<file path="config.mk">
export PLATFORM = asap7
export DESIGN_NAME = rst_run_ctrl
export DESIGN_NICKNAME = d
export VERILOG_FILES = /design/src/rtl/rst_run_pkg.sv /design/src/rtl/rst_run_delay.sv /design/src/rtl/rst_run_ctrl.sv
export SDC_FILE = /design/constraint.sdc
export NUM_CORES = 1
export LEC_CHECK = 0
export CAP_MARGIN = 20
export CELL_PAD_IN_SITES_DETAIL_PLACEMENT = 1
export CELL_PAD_IN_SITES_GLOBAL_PLACEMENT = 2
export CORE_AREA = 1 1 10.8 11
export CORNER = BC
export CTS_CLUSTER_SIZE = 20
export DETAILED_ROUTE_END_ITERATION = 8
export DIE_AREA = 0 0 11.8 12
export DONT_BUFFER_PORTS = 1
export HOLD_SLACK_MARGIN = 15.0
export PLACE_DENSITY_LB_ADDON = 0.08
export SETUP_SLACK_MARGIN = 40.0
export SYNTH_ARGS = -nofsm -noshare
export SYNTH_HDL_FRONTEND = slang
export SYNTH_SLANG_ARGS = --single-unit
</file>
<file path="constraint.sdc">
# times in ps, capacitances in fF
create_clock -name clk_sys_i -period 330 [get_ports clk_sys_i]
set_clock_uncertainty 10 [all_clocks]
set_input_delay 66 -clock clk_sys_i [delete_from_list [all_inputs] [get_ports clk_sys_i]]
set_output_delay 66 -clock clk_sys_i [all_outputs]
set_load 1 [all_outputs]
</file>
<file path="src/rtl/rst_run_pkg.sv">
// Shared types and constants for the staged reset / run-length controller.
package rst_run_pkg;

  typedef enum logic [1:0] {
    RrHold,
    RrRelease,
    RrRun,
    RrDone
  } rst_run_state_e;

  typedef logic [7:0] exit_code_t;

  localparam exit_code_t ExitTimeout = 8'hFF;

  function automatic int max_int(input int a, input int b);
    return (a > b) ? a : b;
  endfunction

endpackage

</file>
<file path="src/rtl/rst_run_delay.sv">
// Loadable down-counter with a zero flag; used for the initial hold and the release gaps.
// Load wins over decrement; the counter parks at zero until it is reloaded.
module rst_run_delay #(
  parameter int              Width  = 3,
  parameter logic [Width-1:0] RstVal = '0
) (
  input  logic             clk_i,
  input  logic             rst_i,
  input  logic             load_i,
  input  logic [Width-1:0] load_val_i,
  output logic             zero_o
);

  logic [Width-1:0] cnt_q, cnt_d;

  always_comb begin
    cnt_d = cnt_q;
    if (load_i) begin
      cnt_d = load_val_i;
    end else if (cnt_q != '0) begin
      cnt_d = cnt_q - 1'b1;
    end
  end

  always_ff @(posedge clk_i) begin
    if (rst_i) begin
      cnt_q <= RstVal;
    end else begin
      cnt_q <= cnt_d;
    end
  end

  assign zero_o = (cnt_q == '0);

endmodule

</file>
<file path="src/rtl/rst_run_ctrl.sv">
// Staged reset release, run-cycle budget and halt/exit-code capture for the demo system.
// All outputs registered; halt_req_i is a level sampled only while running.
module rst_run_ctrl
  import rst_run_pkg::*;
#(
  parameter int unsigned NumResets  = 2,
  parameter int unsigned InitHold   = 2,
  parameter int unsigned ReleaseGap = 4,
  parameter int unsigned MaxCycles  = 100000,
  parameter int unsigned CntWidth   = 32
) (
  input  logic                 clk_sys_i,
  input  logic                 rst_sys_i,
  input  logic                 halt_req_i,
  input  logic [7:0]           halt_code_i,
  output logic                 halt_ack_o,
  output logic [NumResets-1:0] rst_n_o,
  output logic [CntWidth-1:0]  cycle_cnt_o,
  output logic                 running_o,
  output logic                 done_o,
  output logic                 timeout_o,
  output logic [7:0]           exit_code_o
);

  localparam int unsigned DlyW = $clog2(max_int(int'(InitHold), int'(ReleaseGap)) + 1);
  localparam logic [DlyW-1:0]      HoldLoad  = DlyW'(InitHold - 1);
  localparam logic [DlyW-1:0]      GapLoad   = DlyW'(ReleaseGap - 1);
  localparam logic [NumResets-1:0] AllRel    = {NumResets{1'b1}};
  localparam logic [NumResets-1:0] Bit0      = NumResets'(1);
  localparam logic [CntWidth-1:0]  CntMax    = {CntWidth{1'b1}};
  localparam logic [CntWidth-1:0]  LastCnt   = CntWidth'(MaxCycles - 1);
  localparam logic [CntWidth-1:0]  BudgetCnt = CntWidth'(MaxCycles);
  localparam logic                 TimeoutEn = (MaxCycles != 0);

  rst_run_state_e state_q, state_d;

  logic [NumResets-1:0] rst_n_q, rst_n_d;
  logic [CntWidth-1:0]  cnt_q, cnt_d;
  logic                 running_q, running_d;
  logic                 done_q, done_d;
  logic                 timeout_q, timeout_d;
  logic                 ack_q, ack_d;
  exit_code_t           exit_q, exit_d;

  logic                 dly_load;
  logic [DlyW-1:0]      dly_load_val;
  logic                 dly_zero;

  logic budget_end;
  assign budget_end = TimeoutEn && (cnt_q == LastCnt);

  rst_run_delay #(
    .Width  (DlyW),
    .RstVal (HoldLoad)
  ) u_delay (
    .clk_i      (clk_sys_i),
    .rst_i      (rst_sys_i),
    .load_i     (dly_load),
    .load_val_i (dly_load_val),
    .zero_o     (dly_zero)
  );

  always_ff @(posedge clk_sys_i) begin
    if (rst_sys_i) begin
      state_q <= RrHold;
    end else begin
      state_q <= state_d;
    end
  end

  always_comb begin
    state_d = state_q;
    unique case (state_q)
      RrHold:    if (dly_zero) state_d = RrRelease;
      RrRelease: if (rst_n_q == AllRel) state_d = RrRun;
      RrRun:     if (halt_req_i || budget_end) state_d = RrDone;
      RrDone:    state_d = RrDone;
      default:   state_d = RrHold;
    endcase
  end

  always_comb begin
    rst_n_d      = rst_n_q;
    cnt_d        = cnt_q;
    timeout_d    = timeout_q;
    exit_d       = exit_q;
    ack_d        = 1'b0;
    dly_load     = 1'b0;
    dly_load_val = GapLoad;
    running_d    = (state_d == RrRun);
    done_d       = (state_d == RrDone);
    unique case (state_q)
      RrHold: begin
        if (dly_zero) begin
          rst_n_d  = rst_n_q | Bit0;
          dly_load = 1'b1;
        end
      end
      RrRelease: begin
        // Thermometer release: each gap expiry shifts in one more high bit.
        if (rst_n_q != AllRel && dly_zero) begin
          rst_n_d  = (rst_n_q << 1) | Bit0;
          dly_load = 1'b1;
        end
      end
      RrRun: begin
        if (halt_req_i) begin
          ack_d  = 1'b1;
          exit_d = halt_code_i;
        end else if (budget_end) begin
          cnt_d     = BudgetCnt;
          timeout_d = 1'b1;
          exit_d    = ExitTimeout;
        end else if (cnt_q != CntMax) begin
          cnt_d = cnt_q + 1'b1;
        end
      end
      default: ;
    endcase
  end

  always_ff @(posedge clk_sys_i) begin
    if (rst_sys_i) begin
      rst_n_q   <= '0;
      cnt_q     <= '0;
      running_q <= 1'b0;
      done_q    <= 1'b0;
      timeout_q <= 1'b0;
      ack_q     <= 1'b0;
      exit_q    <= '0;
    end else begin
      rst_n_q   <= rst_n_d;
      cnt_q     <= cnt_d;
      running_q <= running_d;
      done_q    <= done_d;
      timeout_q <= timeout_d;
      ack_q     <= ack_d;
      exit_q    <= exit_d;
    end
  end

  assign rst_n_o     = rst_n_q;
  assign cycle_cnt_o = cnt_q;
  assign running_o   = running_q;
  assign done_o      = done_q;
  assign timeout_o   = timeout_q;
  assign halt_ack_o  = ack_q;
  assign exit_code_o = exit_q;

endmodule

</file>
Word level (Yosys, flattened, before mapping)
Index checks and enable logic that the tools add are counted.

operators by class
  add/sub/neg operators = 2
  equality and inequality tests = 11
  multiplexer cells = 17
  bitwise gates (word level) = 3
  reduce and logical (&&, ||, !) cells = 16

operators with widths
  operator                 number
  $mux W32                 2
  $add A32 B1 Y32 const B  1
  $eq A32 B17 Y1 const B   1
  $ne A32 B32 Y1 const B   1
  $mux W8                  2
  $mux W2                  6
  $reduce_and A3 Y1        4
  $eq A2 B2 Y1 const B     5
  $pmux W2 S4              1
  $reduce_bool A2 Y1       4
  $ne A2 B2 Y1 const B     3
  $mux W1                  4
  $pmux W2 S2              1
  $reduce_or A2 Y1         2
  $logic_not A3 Y1         1
  $not A1 Y1               3
  $reduce_bool A3 Y1       1
  $sub A3 B1 Y3 const B    1
  $eq A2 B1 Y1 const B     1
  $logic_not A2 Y1         1
  $pmux W1 S2              1
  $reduce_and A2 Y1        1
  $logic_and A1 B1 Y1      1
  $logic_or A1 B1 Y1       1

word-level totals
  bits in registers = 51
  input port bits = 11
  output and inout port bits = 46
  logic and storage cells = 60

Longest topological paths before layout
  depth in word-level cells = 5
  depth in mapped cells = 9
  gate-level depth less buffers = 6

Modules after synthesis
From an unflattened synthesis, not the netlist that was laid out.

unflattened totals
  cell total of the unflattened synthesis = 308
  area, all modules = 39.556 um2

modules (own cells, without submodules)
  module         times used  cells an instance  area each (um2)  seq. area each (um2)
  rst_run_ctrl   1           292                37.354           13.997
  rst_run_delay  1           16                 2.202            0.875

Worst setup path before layout
OpenSTA, ideal clock, no wires.

  kind = reg2reg
  from = reg cnt_q[15], in the netlist cycle_cnt_o[15]
  to = reg cnt_q[31], in the netlist cycle_cnt_o[31]
  library setup time = 14.3 ps
  data arrival time = 230.8 ps
  required time = 305.7 ps
  slack = 74.9 ps
  cell stages (with the launch flop) = 7
  path buffers = 0
  clock period less this slack = 255.1 ps
  path through = DFFHQNx1 OR3x1 OR5x1 OR4x1 OR4x1 OR4x1 AOI21x1

on the way
  cells in the longest elaborated chain, start to end = 3
  elaborated cells on any way between the ends = 7
  those cells by class = 1 x add/sub; 2 x eq/ne; 2 x mux; 2 x reduce/logical

ends and longest elaborated chain
  element                                                RTL line             source
  start: declaration                                     rst_run_ctrl.sv:38   logic [CntWidth-1:0] cnt_q, cnt_d;
  start signal: assignment                               rst_run_ctrl.sv:133  cnt_q <= cnt_d;
  $add A32 B1 Y32, or another cell as far along          rst_run_ctrl.sv:115  cnt_d = cnt_q + 1'b1;
  $mux W32 / $reduce_bool A2 Y1 (equally long branches)  -
  $mux W32 / $reduce_and A3 Y1 (equally long branches)   -

Several ways; a longest one is shown, not always the timed one. The select of a mux whose other input is x is not followed.
A chain may end at the register's enable or synchronous reset.

Worst setup path in the final report
  from = reg cnt_q[0], in the netlist cycle_cnt_o[0]
  to = reg cnt_q[31], in the netlist cycle_cnt_o[31]

Same word-level chain as after synthesis.

==> metrics.csv <==
stage,metric,value,unit
run_status,status,completed,
sta,unrepaired setup endpoints after global routing,no,
setup_path,critical path peak fanout,7,
grt,GRT Util Overall,6.63,%
pwr,combinational power share,5.2,%
sta,Slew Limit Headroom,68.5,%
routing,Routed wire per std cell,2.02,um
yosys,Synth Area per Inst,0.123,um2
placement,Place WS,53.8,ps
clocking,Max Buffers Root-to-Sink,2,
clocking,clock latency on the worst-skew pair,42,ps
sta,"Min Clock Period, post-route",279,ps
pwr,Switching Share,23.7,%
routing,Via-to-Cell Ratio,6.74,
setup_path,crit end category,flop,
pwr,maximum vdd ir drop,2280,uV
setup_path,"Req. time, crit path",351,ps
setup_path,CP max-delay cell,DFFHQNx1,
setup_path,worst reg2reg path endpoint,cycle_cnt_o[31]$_SDFFE_PP0P_,
setup_path,critical path arrival,300,ps
worst_hold_path,hold_sp,halt_code_i[2],
sta,Fmax,3590,MHz
worst_hold_path,Hold Crit Class,primary input to flop,
yosys,top post-synthesis cells by count,"DFFHQNx1, INVx1, OAI21x1",
routing,Initial DRC Count,31,
pwr,Switch Pwr,87.0,uW
pwr,power share of the clock group,30.5,%
floorplan,Die Y,12,um
sta,Final Hold Fails,0,
routing,"antenna viol nets, final",0,
setup_path,delay of the slowest critical-path stage,60,ps
layout,"non-filler cells, final",376,
sta,setup tns final,0,ps
floorplan,width of the die,11.8,um
routing,Post-Route WL,758,um
grt,number of global-route vias before repair,2525,
sta,number of setup violations in the final report,0,
pwr,LEAKAGE,0.0223,uW
yosys,Post-Syn Nets,308,
layout,Fillers,589,
pwr,Flop pwr share,64.3,%
worst_hold_path,Hold Crit Endpoint,exit_code_o[2]$_SDFFE_PP0P_,
floorplan,Initial Utilization,38.6,%
floorplan,IO Count,57,
layout,Area Overhead vs Synth,7.36,%
yosys,yosys warns,1,
yosys,Yosys reg bits,51,
routing,drt first pass iters,3,
yosys,Gate Count Post-Synth,297,
flow_run,max cap viols,0,
clocking,TritonCTS buffer count,5,
setup_path,critical-path cell list,OR4x2 > OR3x1 > OR4x1 > OR4x1 > OR4x1 > AOI21x1,
placement,GP Congestion,0.521,
layout,share of layout cells above drive strength 1,19.1,%
yosys,Synth top area share,40.6,%
grt,first-pass GRT wire length,1.23,mm
routing,DRC Markers,0,
clocking,CTS Root Cell,BUFx2,
setup_path,startpoint types,flop,
layout,ant diodes,0,
clocking,CTS tree,done,
worst_hold_path,hold path depth,3,
setup_path,reg2reg path depth,6,
setup_path,most frequent cell on the critical path,OR4x1,
grt,GRT Residual Overflow,0,
placement,Placement Cell Area,38.0,um2
layout,# nets final,314,
routing,via count,2534,
clocking,H-tree levels,2,
yosys,Post-Syn Area,36.7,um2
placement,Detailed Place HPWL,564,um
setup_path,Critical R2R Launch,cycle_cnt_o[0]$_SDFFE_PP0P_,
yosys,top_reg_cell synth,DFFHQNx1,
yosys,sequential element share of the synthesized area,40.6,%
sta,Least-Margin Pin Slew,101,ps
clocking,# Post-CTS Setup Buffers,0,
clocking,CTS resizes,0,
sta,setup ws final,51.1,ps
floorplan,Core ar.,95.0,um2
floorplan,die area,142,um2
yosys,top cells by area in the synthesized netlist,"DFFHQNx1, OAI21x1, INVx1, OR3x1, AND3x1",
placement,# placed instances,359,
floorplan,FP Rows,36,
yosys,share of flip-flops with an asynchronous set or reset,0,%
placement,PortBufs,0,
setup_path,Setup CP Type,flop to flop,
clocking,Clock transition at path regs,32,ps
yosys,unique cell type count in the Yosys netlist,27,
grt,pin count of the biggest net entering global routing,31,
clocking,Sink Count,51,
clocking,cts hold-fix bufs,9,
pwr,P per Cell Area,9340,nW/um2
layout,post-route cell area,39.4,um2
pwr,Pint,280,uW
sta,fin crit share,84.5,%
setup_path,worst reg2reg setup slack,51,ps
yosys,Synth area leader,DFFHQNx1,
sta,Max Slew Vio Count,0,
cell usage in the layout, fill, tap and decap left out, types with 9 or more instances in the layout:
master,netlist,layout
DFFHQNx1,51,51
AND2x2,10,10
OR3x1,23,23
AO21x1,11,11
OR4x1,16,16
AOI21x1,12,12
BUFx2,10,15
NAND2x1,15,15
AND3x1,19,19
OAI21x1,25,25
OR2x2,9,9
INVx1,51,51
stage by stage:
step	power [uW]	utilization, %	hold slack, ps
floorplan	260	-	25.1
global placement	261	40.0	25.8
detailed placement	261	40.0	26.2
CTS	373	41.4	23.4
global route	379	41.4	22.3
finish	368	41.4	24.4
worst max path at each step:
stage                                       startpoint                            to  slack (ps)  cells past startpoint
after floorplan           cycle_cnt_o[15]$_SDFFE_PP0P_  cycle_cnt_o[31]$_SDFFE_PP0P_          75                      6
after global routing       cycle_cnt_o[0]$_SDFFE_PP0P_  cycle_cnt_o[31]$_SDFFE_PP0P_          44                      6
after detailed placement   cycle_cnt_o[0]$_SDFFE_PP0P_  cycle_cnt_o[28]$_SDFFE_PP0P_          54                      7
after CTS                  cycle_cnt_o[0]$_SDFFE_PP0P_  cycle_cnt_o[31]$_SDFFE_PP0P_          51                      6
after global placement     cycle_cnt_o[0]$_SDFFE_PP0P_  cycle_cnt_o[28]$_SDFFE_PP0P_          57                      7
final                      cycle_cnt_o[0]$_SDFFE_PP0P_  cycle_cnt_o[31]$_SDFFE_PP0P_          51                      6
power groups by stage:
stage | clock network (uW) | logic (uW) | registers (uW)
final | 112 | 19.0 | 236
after global placement | 0 | 15.3 | 246
after detailed placement | 0 | 15.4 | 246
after floorplan | 0 | 14.9 | 245
after CTS | 117 | 19.3 | 236
after global routing | 122 | 20.2 | 237
layer usage:
layer | share of wire [%] | routed length [um] | global-route usage, %
M4 | 8.2 | 62 | 2.49
M3 | 48 | 361 | 13.1
M2 | 41 | 307 | 14.9
M7 | 0 | 0 | 0
M5 | 3.6 | 27 | 1.94
M6 | 0 | 0 | 0
flip-flops by register name, summed over array words and instances (netlist names):
name,count
state_q,2
done_o,1
cycle_cnt_o,32
u_delay.cnt_q,3
rst_n_o,2
halt_ack_o,1
exit_code_o,8
timeout_o,1
running_o,1
critical path, delay by kind of cell (launching register included):
kind,cells,cell delay (ps)
AO/OA/AOI/OAI,1,9
flip-flops,1,60
AND/OR/NAND/NOR,5,188
cell type report:
class	count	area (um2)	area share [%]
Clock buffer	8	0.671	1.70
Inverter	51	2.23	5.67
Multi-Input combinational cell	181	18.4	46.8
Sequential cell	51	14.9	37.8
Tap cell	72	2.10	5.34
Timing Repair Buffer	13	1.06	2.70
cell families (layout without fill, tap and decap cells):
group / Yosys count / count (layout) / synth area share (%)
AOI/OAI and AO/OA: 61 / 61 / 18.5
xor gates and xnor gates: 5 / 5 / 2.19
buffers and inverters: 65 / 72 / 9.19
DFF: 51 / 51 / 40.6
and+or+nand+nor: 115 / 115 / 29.5
Note: power is estimated with default switching activity, not from simulation.
